[src/rtl/csr_trap_pkg.sv]
// rtl/csr_trap_pkg.sv - shared op codes, CSR map and sequencer states for csr_trap_seq
package csr_trap_pkg;

    localparam logic [2:0] OP_CSRRW = 3'd0;
    localparam logic [2:0] OP_CSRRS = 3'd1;
    localparam logic [2:0] OP_CSRRC = 3'd2;
    localparam logic [2:0] OP_ECALL = 3'd4;
    localparam logic [2:0] OP_MRET  = 3'd5;

    localparam logic [11:0] ADDR_MSTATUS = 12'h300;
    localparam logic [11:0] ADDR_MTVEC   = 12'h305;
    localparam logic [11:0] ADDR_MEPC    = 12'h341;
    localparam logic [11:0] ADDR_MCAUSE  = 12'h342;

    // Read-port indices as laid out in the CSR file
    localparam logic [4:0] IDX_MTVEC   = 5'd0;
    localparam logic [4:0] IDX_MEPC    = 5'd1;
    localparam logic [4:0] IDX_MSTATUS = 5'd2;
    localparam logic [4:0] IDX_MCAUSE  = 5'd3;

    localparam int MSTATUS_MIE  = 3;
    localparam int MSTATUS_MPIE = 7;

    typedef enum logic [3:0] {
        ST_IDLE,
        ST_CSR_RD,
        ST_CSR_WR,
        ST_EC_MEPC,
        ST_EC_MCAUSE,
        ST_EC_MST_RD,
        ST_EC_MST_WR,
        ST_EC_VEC,
        ST_MR_MST_RD,
        ST_MR_MST_WR,
        ST_MR_EPC,
        ST_ERR
    } state_t;

endpackage

[src/rtl/csr_addr_dec.sv]
// rtl/csr_addr_dec.sv - maps a 12-bit CSR address to the CSR file read index
import csr_trap_pkg::*;

module csr_addr_dec (
    input  logic [11:0] addr,
    output logic        hit,
    output logic [4:0]  idx
);

    always_comb begin
        hit = 1'b1;
        idx = IDX_MTVEC;
        case (addr)
            ADDR_MTVEC:   idx = IDX_MTVEC;
            ADDR_MEPC:    idx = IDX_MEPC;
            ADDR_MSTATUS: idx = IDX_MSTATUS;
            ADDR_MCAUSE:  idx = IDX_MCAUSE;
            default: begin
                hit = 1'b0;
                idx = 5'd0;
            end
        endcase
    end

endmodule

[src/rtl/csr_trap_seq.sv]
// rtl/csr_trap_seq.sv - serialises CSR ops and ECALL/MRET into single-port CSR accesses
// Optional mstatus read-modify-write on traps: CSR_TRAP_MSTATUS_EN
import csr_trap_pkg::*;

module csr_trap_seq #(
    parameter int               XLEN         = 64,
    parameter logic [XLEN-1:0]  MCAUSE_ECALL = XLEN'(11)
) (
    input  logic            clk,
    input  logic            rst_n,
    input  logic            req_valid,
    output logic            req_ready,
    input  logic [2:0]      req_op,
    input  logic [11:0]     req_addr,
    input  logic [XLEN-1:0] req_src,
    input  logic [XLEN-1:0] req_pc,
    output logic            csr_wen,
    output logic [11:0]     csr_waddr,
    output logic [XLEN-1:0] csr_wdata,
    output logic            csr_ren,
    output logic [4:0]      csr_raddr,
    input  logic [XLEN-1:0] csr_rdata,
    output logic            done,
    output logic            err,
    output logic [XLEN-1:0] rd_data,
    output logic            redirect_valid,
    output logic [XLEN-1:0] redirect_pc
);

    localparam logic [XLEN-1:0] VEC_MASK = ~(XLEN'(3));

    state_t          state;
    state_t          state_nxt;
    logic [2:0]      op_q;
    logic [11:0]     addr_q;
    logic [XLEN-1:0] src_q;
    logic [XLEN-1:0] pc_q;
    logic [XLEN-1:0] old_q;
    logic [4:0]      idx_q;
    logic            dec_hit;
    logic [4:0]      dec_idx;
    logic            accept;
    logic            capture;
    logic [XLEN-1:0] csr_op_val;

    csr_addr_dec u_addr_dec (
        .addr (req_addr),
        .hit  (dec_hit),
        .idx  (dec_idx)
    );

    assign accept = req_valid && (state == ST_IDLE);

`ifdef CSR_TRAP_MSTATUS_EN
    logic [XLEN-1:0] mst_ecall;
    logic [XLEN-1:0] mst_mret;

    always_comb begin
        mst_ecall               = old_q;
        mst_ecall[MSTATUS_MPIE] = old_q[MSTATUS_MIE];
        mst_ecall[MSTATUS_MIE]  = 1'b0;
        mst_mret                = old_q;
        mst_mret[MSTATUS_MIE]   = old_q[MSTATUS_MPIE];
        mst_mret[MSTATUS_MPIE]  = 1'b1;
    end

    assign capture = (state == ST_CSR_RD) || (state == ST_EC_MST_RD) || (state == ST_MR_MST_RD);
`else
    assign capture = (state == ST_CSR_RD);
`endif

    always_ff @(posedge clk or negedge rst_n) begin
        if (!rst_n) begin
            state <= ST_IDLE;
        end else begin
            state <= state_nxt;
        end
    end

    always_ff @(posedge clk or negedge rst_n) begin
        if (!rst_n) begin
            op_q   <= '0;
            addr_q <= '0;
            src_q  <= '0;
            pc_q   <= '0;
            idx_q  <= '0;
            old_q  <= '0;
        end else begin
            if (accept) begin
                op_q   <= req_op;
                addr_q <= req_addr;
                src_q  <= req_src;
                pc_q   <= req_pc;
                idx_q  <= dec_idx;
            end
            if (capture) begin
                old_q <= csr_rdata;
            end
        end
    end

    always_comb begin
        state_nxt = state;
        case (state)
            ST_IDLE: begin
                if (req_valid) begin
                    case (req_op)
                        OP_CSRRW, OP_CSRRS, OP_CSRRC: state_nxt = dec_hit ? ST_CSR_RD : ST_ERR;
                        OP_ECALL: state_nxt = ST_EC_MEPC;
`ifdef CSR_TRAP_MSTATUS_EN
                        OP_MRET:  state_nxt = ST_MR_MST_RD;
`else
                        OP_MRET:  state_nxt = ST_MR_EPC;
`endif
                        default:  state_nxt = ST_ERR;
                    endcase
                end
            end
            ST_CSR_RD:    state_nxt = ST_CSR_WR;
            ST_EC_MEPC:   state_nxt = ST_EC_MCAUSE;
`ifdef CSR_TRAP_MSTATUS_EN
            ST_EC_MCAUSE: state_nxt = ST_EC_MST_RD;
            ST_EC_MST_RD: state_nxt = ST_EC_MST_WR;
            ST_EC_MST_WR: state_nxt = ST_EC_VEC;
            ST_MR_MST_RD: state_nxt = ST_MR_MST_WR;
            ST_MR_MST_WR: state_nxt = ST_MR_EPC;
`else
            ST_EC_MCAUSE: state_nxt = ST_EC_VEC;
`endif
            default:      state_nxt = ST_IDLE;
        endcase
    end

    always_comb begin
        case (op_q)
            OP_CSRRS: csr_op_val = old_q | src_q;
            OP_CSRRC: csr_op_val = old_q & ~src_q;
            default:  csr_op_val = src_q;
        endcase
    end

    always_comb begin
        req_ready      = 1'b0;
        csr_wen        = 1'b0;
        csr_waddr      = '0;
        csr_wdata      = '0;
        csr_ren        = 1'b0;
        csr_raddr      = '0;
        done           = 1'b0;
        err            = 1'b0;
        rd_data        = '0;
        redirect_valid = 1'b0;
        redirect_pc    = '0;
        case (state)
            ST_IDLE: req_ready = 1'b1;
            ST_CSR_RD: begin
                csr_ren   = 1'b1;
                csr_raddr = idx_q;
            end
            ST_CSR_WR: begin
                // set/clear with a zero mask must not write (read-only CSRs stay untouched)
                csr_wen   = (op_q == OP_CSRRW) || (src_q != '0);
                csr_waddr = addr_q;
                csr_wdata = csr_op_val;
                done      = 1'b1;
                rd_data   = old_q;
            end
            ST_EC_MEPC: begin
                csr_wen   = 1'b1;
                csr_waddr = ADDR_MEPC;
                csr_wdata = pc_q;
            end
            ST_EC_MCAUSE: begin
                csr_wen   = 1'b1;
                csr_waddr = ADDR_MCAUSE;
                csr_wdata = MCAUSE_ECALL;
            end
`ifdef CSR_TRAP_MSTATUS_EN
            ST_EC_MST_RD, ST_MR_MST_RD: begin
                csr_ren   = 1'b1;
                csr_raddr = IDX_MSTATUS;
            end
            ST_EC_MST_WR: begin
                csr_wen   = 1'b1;
                csr_waddr = ADDR_MSTATUS;
                csr_wdata = mst_ecall;
            end
            ST_MR_MST_WR: begin
                csr_wen   = 1'b1;
                csr_waddr = ADDR_MSTATUS;
                csr_wdata = mst_mret;
            end
`endif
            ST_EC_VEC: begin
                csr_ren        = 1'b1;
                csr_raddr      = IDX_MTVEC;
                done           = 1'b1;
                redirect_valid = 1'b1;
                redirect_pc    = csr_rdata & VEC_MASK;
            end
            ST_MR_EPC: begin
                csr_ren        = 1'b1;
                csr_raddr      = IDX_MEPC;
                done           = 1'b1;
                redirect_valid = 1'b1;
                redirect_pc    = csr_rdata;
            end
            ST_ERR: begin
                done = 1'b1;
                err  = 1'b1;
            end
            default: ;
        endcase
    end

endmodule

[config.mk]
export PLATFORM = ihp-sg13g2
export DESIGN_NAME = csr_trap_seq
export DESIGN_NICKNAME = d
export VERILOG_FILES = /design/src/rtl/csr_trap_pkg.sv /design/src/rtl/csr_addr_dec.sv /design/src/rtl/csr_trap_seq.sv
export SDC_FILE = /design/constraint.sdc
export NUM_CORES = 1
export LEC_CHECK = 0
export BUFFER_PORTS_ARGS = -buffer_cell sg13g2_buf_4
export CORE_ASPECT_RATIO = 1.4
export CORE_UTILIZATION = 52
export CTS_CLUSTER_DIAMETER = 50
export CTS_CLUSTER_SIZE = 7
export DETAILED_ROUTE_END_ITERATION = 8
export GPL_TIMING_DRIVEN = 0
export PLACE_DENSITY = 0.9
export SYNTH_ARGS = -nofsm -noshare
export SYNTH_HDL_FRONTEND = slang
export SYNTH_HIERARCHICAL = 1
export SYNTH_SLANG_ARGS = --single-unit
[constraint.sdc]
create_clock -name clk -period 1.35 [get_ports clk]
set_input_delay 0.0675 -clock clk [delete_from_list [all_inputs] [get_ports clk]]
set_output_delay 0.0675 -clock clk [all_outputs]
set_load 0.005 [all_outputs]
==> results of run 1 <==
[cells in the mapped netlist, drive strengths merged]
cell type	instances	share of area, %
dfrbpq	216	53
mux2	211	19
and2	142	6.4
buf	78	6.0
nor2b	70	3.2
nand2	66	2.4
a22oi	64	3.4
o21ai	63	2.8
nor4	21	1.2
a21oi	11	0.50
nor2	10	0.38
nand2b	7	0.32
nor3	7	0.35
a21o	5	0.32
nand4	5	0.27
nand3b	4	0.25
inv	3	0.081
or3	3	0.19
xnor2	2	0.14
xor2	2	0.14
nand3	1	0.045
or2	1	0.045
tielo	1	0.036
[what timing repair did]
| item | in CTS |
|---|---|
| gates resized for setup | 363 |
| setup endpoints to repair | 395 |
| pin swaps | 103 |
| hold buffers | 208 |
| hold endpoints to repair | 208 |
| setup buffers | 55 |
[cells by family after synthesis]
kind of cell	count (synthesis)
compound gates	143
buf+inv	81
flops	216
other cells	1
mux	211
xor+xnor	4
simple gates	337
[per-stage QoR]
step / std cells / setup TNS [ns] / setup slack, ns / util (%) / hold slack, ns
after global placement: 1419 / -62.90 / -0.376 / 68.7 / 0.262
after floorplan: 995 / 0 / 0.304 / - / 0.165
after CTS: 1826 / -30.59 / -0.299 / 93.3 / 0.216
after detailed placement: 1522 / -117.77 / -0.902 / 70.7 / 0.263
==> run metrics, run 1 <==
Compound-Gate Fraction of Synth Area 7.09%; run status stopped before the end; I/O Buffers 424; synthesis-stage register bit count 216; synth unique cells 32; Site Rows 61; combinational family with the most area after synthesis multiplexers; die height 268 µm; post-synthesis mux area share 19.0%; I/O pins 425; HPWL after detailed placement 53100 µm; Die Width 201 µm; pin count of the biggest net entering global routing 11; placed cell area 0.0271 mm²; WEP type top-level output; worst-path endpoint after global-route repair_timing csr_wen; H-tree levels 3; GP Congestion 0.596; Longest Clk Path Bufs 3; CTS Buf Count 41; Syn Inst Count 993; CTS sink cnt 216; Halt Reason [ERROR DPL-0038] Utilization greater than 100%, impossible to legalize; Warnings, synthesis 4; Seq/Total Area, Yosys 52.5%; initial core utilization 52.6%; syn_area_per_cell 20.3 µm²; clock root cell buf_8; Netlist Area Pre-Place 0.0202 mm²; XOR/XNOR Fraction of Synth Area 0.288%; Stopped at 5_1_grt; simple-gate area share of the yosys netlist 15.0%
==> run 2, diff against run 1 <==
Settings changed: CORE_ASPECT_RATIO 1.4 to not set, CORE_UTILIZATION 52 to 40, CTS_CLUSTER_DIAMETER 50 to not set, CTS_CLUSTER_SIZE 7 to not set, PLACE_DENSITY 0.9 to not set, PLACE_DENSITY_LB_ADDON set to 0.15.
==> run metrics, run 2 <==
run status finished with violations; violated checks setup timing; Reg2Reg Depth 13; Clock transition at path regs 0.03 ns; clock root cell buf_8; Clock Latency Late Sink 0.30 ns; I/O pins 425 (unchanged); via count 11500; setup TNS -50.53 ns; Die Width 259 µm (+29%); crit path DAT 1.59 ns; share of cells above drive strength 1 40.5%; final setup vio count 396; peak supply drop 0.0224 V; syn_area_per_cell 20.3 µm² (unchanged); final hold slack 0.317 ns; crit end category output pin; data required time of the worst path 1.28 ns; final hold violations 0; CORE AREA 0.0500 mm²; Area contributors post-synth dfrbpq_1 (53%), mux2_1 (19%), and2_1 (6.4%); Syn Inst Count 993 (unchanged); Site Rows 59 (-3.3%); final net count 2090; relative slew slack 82.5%; first-pass GRT wire length 103000 µm; Max Cap Viol 0; die height 259 µm (-3.2%); Warnings, synthesis 4 (unchanged); pin count of the biggest net entering global routing 9; Commonest cells post-synth dfrbpq_1 (216), mux2_1 (211), and2_1 (142), nor2b_1 (69), nand2_1 (65); Longest Clk Path Bufs 3 (unchanged); initial antenna violation count 0; Seq/Total Area, Yosys 52.5% (unchanged); Sw Pwr 11.7 mW; Sw Share 26.7%; setup slack, reg-to-reg -0.20 ns; initial DRC count 744; CTS tree done; HPWL after detailed placement 54800 µm (+3.2%); hold_sp pc_q[18]; RSZ-0062 raised after global routing true; Reg2Reg Capture Point src_q[36]; GRT Residual Overflow 0; synth-to-layout area growth 92.6%; die area 0.0673 mm²; synthesis-stage register bit count 216 (unchanged); # diodes 0; final WL 77600 µm; drt first pass iters 5; biggest regs old_q x64, pc_q x64, src_q x64; WHS Endpoint pc_q[18]; GP Congestion 0.583 (-2.2%); number of DRC violations after detailed routing 0; Hold WC Path Type register to register; pwr/cell area 1130 mW/mm²; CTS Buf Count 32 (-22%); Netlist Area Pre-Place 0.0202 mm² (unchanged); count leader, synth dfrbpq_1; cell accounting for the most synthesized area dfrbpq_1; commonest cells after routing, fill and taps aside buf_4 (372), mux2_1 (211), dlygate4sd3_1 (208), dfrbpq_1 (198), buf_16 (155); vias in the first global route 11700; fin area 0.0388 mm²; WS Path Type register to output pin; fmax 0.605 GHz; ANT nets after route 0; Top FF cell, synth dfrbpq_1; Placed Cells 1525 (+0.20%); Logic pwr share 53.8%; leak pwr 1290 nW; fin crit share 122%; hold path depth 1; post-DR vias/cell 6.11; Slew Viols, Final 0; tap cells 0; r2r startpoint state[3]; worst setup margin -0.303 ns; worst-path fanout max 4; Yosys top cell area share 52.5% (unchanged); crit path launch type register; I/O Buffers 424 (unchanged); final period demand of the worst path 1.65 ns; synth unique cells 32 (unchanged); CTS sink cnt 216 (unchanged); Total Routing Usage GR 13.9%; placed cell area 0.0271 mm² (about the same); Pint 32.1 mW; initial core utilization 40.3% (-12 points); most common cell after layout, fill and taps aside buf_4; Sequential Power Share 34.3%; wire per inst 41.3 µm; max-fanout violation count 0; clock share of power 11.9%; H-tree levels 2 (-1); final std cells w/o fill 1879; worst-margin pin slew 0.438 ns; worst clock skew 0.0106 ns
## run 2: cell type report
cell class | count | area, µm²
Sequential cell | 216 | 10600
Multi-Input combinational cell | 695 | 8650
Buffer | 64 | 2160
Clock buffer | 33 | 1390
Fill cell | 1722 | 11200
Tie cell | 3 | 21.8
Timing Repair Buffer | 865 | 16000
Inverter | 3 | 16.3
## run 2: how the worst max path moves through the flow
stage                     startpoint        end  slack [ns]  depth (start not counted)
final                      src_q[38]    csr_wen       -0.30                          6
after global routing       src_q[32]    csr_wen       -0.44                          6
after CTS                  src_q[17]    csr_wen       -0.37                          6
after detailed placement    state[3]   pc_q[55]       -0.80                         10
after global placement         rst_n  old_q[18]       -0.48                          1
after floorplan             state[1]   src_q[0]        0.30                          8
## run 2: through the flow
| stage | total power [mW] | utilization [%] | setup slack, ns |
|---|---|---|---|
| after floorplan | 21.9 | - | 0.304 |
| after global placement | 27.8 | 52.7 | -0.480 |
| after CTS | 39.7 | 71.9 | -0.367 |
| after global routing | 45.2 | 77.6 | -0.436 |
| after detailed placement | 28.8 | 54.2 | -0.799 |
| final | 43.8 | 77.6 | -0.303 |
## run 2: power by group through the flow
stage / clock network [mW] / registers [mW] / logic (mW)
finish: 5.21 / 15.0 / 23.5
global placement: 0 / 14.8 / 13.0
CTS: 5.17 / 14.9 / 19.7
global route: 5.43 / 15.3 / 24.5
floorplan: 0 / 14.2 / 7.73
detailed placement: 0 / 14.9 / 13.9
## run 2: worst max-delay path: stages (launching register included)
cell and delay (ns):
dfrbpq_1 0.22, nor4_2 0.21, nand4_1 0.23, nor4_2 0.23, nand4_1 0.15, a21o_1 0.17
buf_4 0.09
## run 2: routing by layer
layer | routed length (µm) | up-vias | global-route usage [%]
Metal4 | 2770 | 4 | 0.504
Metal1 | - | 5448 | -
Metal2 | 41600 | 5665 | 34.3
Metal3 | 33300 | 357 | 22.0
Metal5 | 5 | - | 0
## run 2: kinds of logic after synthesis
kind of cell              Yosys count  synth area share, %
DFF                               216                 52.5
and+or+nand+nor                   337                 15.0
xor gates and xnor gates            4                0.288
muxes                             211                 19.0
other                               1               0.0360
AOI/OAI and AO/OA                 143                 7.09
buffers and inverters              81                 6.03
## run 2: repair_timing
action                                 4_1_cts  5_1_grt
gates resized for setup                    403      260
setup endpoints to repair                  377      404
pin swaps                                  128       51
endpoints found under the hold margin      210        0
hold buffers                               208        0
setup buffers                               82       68
Power figures use the tool's default switching activity.
==> run 3, diff against run 2 <==
Settings changed: CORE_UTILIZATION 40 to 30.
==> run metrics, run 3 (same netlist as run 2, synthesis figures left out) <==
FF+latch area 0.0106 mm² (-0.10%); crit path launch type register; synth-to-layout area growth 85.5%; wire per inst 41.3 µm (about the same); crit end category output pin; Layout fillers 3333 (+94%); pin count of the biggest net entering global routing 9 (unchanged); clock root cell buf_8; Metal4 routed WL 1220 µm (-56%); worst-path fanout max 4 (unchanged); Site Rows 68 (+15%); die height 294 µm (+13%); placed cell area 0.0271 mm² (about the same); fin crit share 130% (+7.7 points); Logic pwr share 52.1% (-1.7 points); commonest cells after routing, fill and taps aside buf_4 (392), mux2_1 (211), dlygate4sd3_1 (208), dfrbpq_1 (204), and2_1 (132); max-fanout violation count 0 (unchanged); multi-input logic area 0.00853 mm² (-1.3%); CP peak stage delay 0.38 ns (+0.15 ns); number of DRC violations after detailed routing 0 (unchanged); data required time of the worst path 1.28 ns (about the same); worst-path cell chain nor4_1 > nand2_2 > nor4_2 > nand4_1 > a21o_1 > buf_4; I/O pins 425 (unchanged); leak pwr 2320 nW (+79%); Pint 30.9 mW (-3.7%); RSZ-0062 raised after global routing true; initial core utilization 30.3% (-10 points); WS Path Type register to output pin; Clock transition at path regs 0.03 ns (about the same); ANT nets after route 0 (unchanged); first-pass GRT wire length 105000 µm (+1.4%); final WL 76700 µm (-1.2%); Slew Viols, Final 0 (unchanged); H-tree levels 2 (unchanged); Sw Share 26.5% (-0.23 points); fin area 0.0374 mm² (-3.7%); share of cells above drive strength 1 37.7% (-2.8 points); Reg2Reg Capture Point src_q[51]; Total Routing Usage GR 11.2% (-2.7 points); clock share of power 12.5% (+0.6 points); initial antenna violation count 1 (+1); run status finished with violations; GP Congestion 0.555 (-4.8%); r2r startpoint state[2]; initial DRC count 544 (-27%); # diodes 0 (unchanged); Sequential Power Share 35.4% (+1.1 points); tap cells 0 (unchanged); fmax 0.569 GHz (-5.9%); peak supply drop 0.0228 V (+1.8%); Pwr Total 42.0 mW (-4.0%); final hold violations 0 (unchanged); worst setup margin -0.407 ns (-0.103 ns); worst clock skew 0.00522 ns (-0.00536 ns); CTS sink cnt 216 (unchanged); Metal3 WL 35300 µm (+6.2%); Reg2Reg Depth 14 (+1); vias in the first global route 11700 (-0.51%); pwr/cell area 1120 mW/mm² (-0.29%); Max Cap Viol 0 (unchanged); final setup vio count 362 (-8.6%); GRT Residual Overflow 0 (unchanged); CORE AREA 0.0665 mm² (+33%); slowest CP cell nor4_1; drt first pass iters 5 (unchanged); post-DR vias/cell 5.75 (-5.9%); worst-margin pin slew 0.414 ns (-0.0239 ns); CTS tree done; die area 0.0866 mm² (+29%); setup slack, reg-to-reg -0.19 ns (about the same); Longest Clk Path Bufs 3 (unchanged); WL Metal2 40200 µm (-3.4%); I/O Buffers 424 (unchanged); final net count 2069 (-1.0%); final period demand of the worst path 1.76 ns (+0.103 ns); via count 10700 (-6.9%); crit path DAT 1.69 ns (+0.10 ns); Clock Latency Late Sink 0.31 ns (about the same); Die Width 294 µm (+13%); HPWL after detailed placement 59800 µm (+9.0%); Sw Pwr 11.1 mW (-4.8%); violated checks setup timing; relative slew slack 83.5% (+0.95 points); biggest regs old_q x64, pc_q x64, src_q x64; most common cell after layout, fill and taps aside buf_4; Hold WC Path Type input pin to asynchronous set/reset pin; CTS Buf Count 32 (unchanged)
-- run 3: changes by cell type in the layout (fill, tap and decap cells not counted), moves of 6 or more --
cell      before  now
buf_8        123  106
and2_2        23   10
dfrbpq_1     198  204
buf_16       155  128
nand2_1       46   58
buf_4        372  392
and2_1       119  132
nand2_2       20    8
dfrbpq_2      18   12
-- run 3: routing by layer --
metal / vias up / part of all wire, % / track usage (%)
Metal1: 5388 / - / -
Metal5: - / 0 / 0
Metal2: 5118 / 52 / 26.5
Metal4: 0 / 1.6 / 0.0839
Metal3: 172 / 46 / 18.9
-- run 3: timing repair --
| action | 4_1_cts | 5_1_grt |
|---|---|---|
| gates resized for setup | 287 | 234 |
| pin swaps | 61 | 97 |
| hold buffers | 208 | 0 |
| hold endpoints to repair | 210 | 0 |
| endpoints found under the setup margin | 373 | 402 |
| setup buffers | 46 | 56 |
-- run 3: worst max-delay path, delay by kind of cell (launching register included) --
family	cells	cell delay (ns)
simple gates	4	0.91
flops	1	0.20
compound gates	1	0.17
buf+inv	1	0.09
-- run 3: power by group through the flow --
stage / sequential (mW) / clock, mW / combinational (mW)
final: 14.9 / 5.24 / 21.9
after global routing: 15.2 / 5.52 / 23.1
after CTS: 14.9 / 5.26 / 18.1
after detailed placement: 14.9 / 0 / 14.2
after global placement: 14.9 / 0 / 13.3
after floorplan: 14.2 / 0 / 7.73
-- run 3: through the flow --
| step | utilization (%) | setup TNS (ns) | instances | worst slack, ns | hold WS (ns) |
|---|---|---|---|---|---|
| 2_1_floorplan | - | 0 | 995 | 0.304 | 0.165 |
| 3_3_place_gp | 39.6 | -99.49 | 1419 | -0.581 | 0.263 |
| 3_5_place_dp | 40.7 | -118.17 | 1524 | -0.810 | 0.263 |
| 4_1_cts | 51.7 | -46.69 | 1807 | -0.477 | 0.180 |
| 5_1_grt | 56.2 | -83.37 | 1858 | -0.551 | 0.184 |
| 6_report | 56.2 | -44.99 | 1858 | -0.407 | 0.172 |
-- run 3: how the worst max path moves through the flow --
stage                         start         to  slack (ns)  cells past startpoint
final                     src_q[12]    csr_wen       -0.41                      6
after global routing      src_q[18]    csr_wen       -0.55                      6
after CTS                 src_q[19]    csr_wen       -0.48                      6
after detailed placement   state[3]   pc_q[25]       -0.81                     10
after global placement        rst_n  addr_q[2]       -0.58                      1
after floorplan            state[1]   src_q[0]        0.30                      8
-- run 3: layout make-up --
cell class                      count  share of cell area [%]
Timing Repair Buffer              837                    39.0
Sequential cell                   216                    28.4
Multi-Input combinational cell    695                    22.8
Buffer                             71                    5.97
Clock buffer                       33                    3.71
Tie cell                            3                  0.0582
Inverter                            3                  0.0437
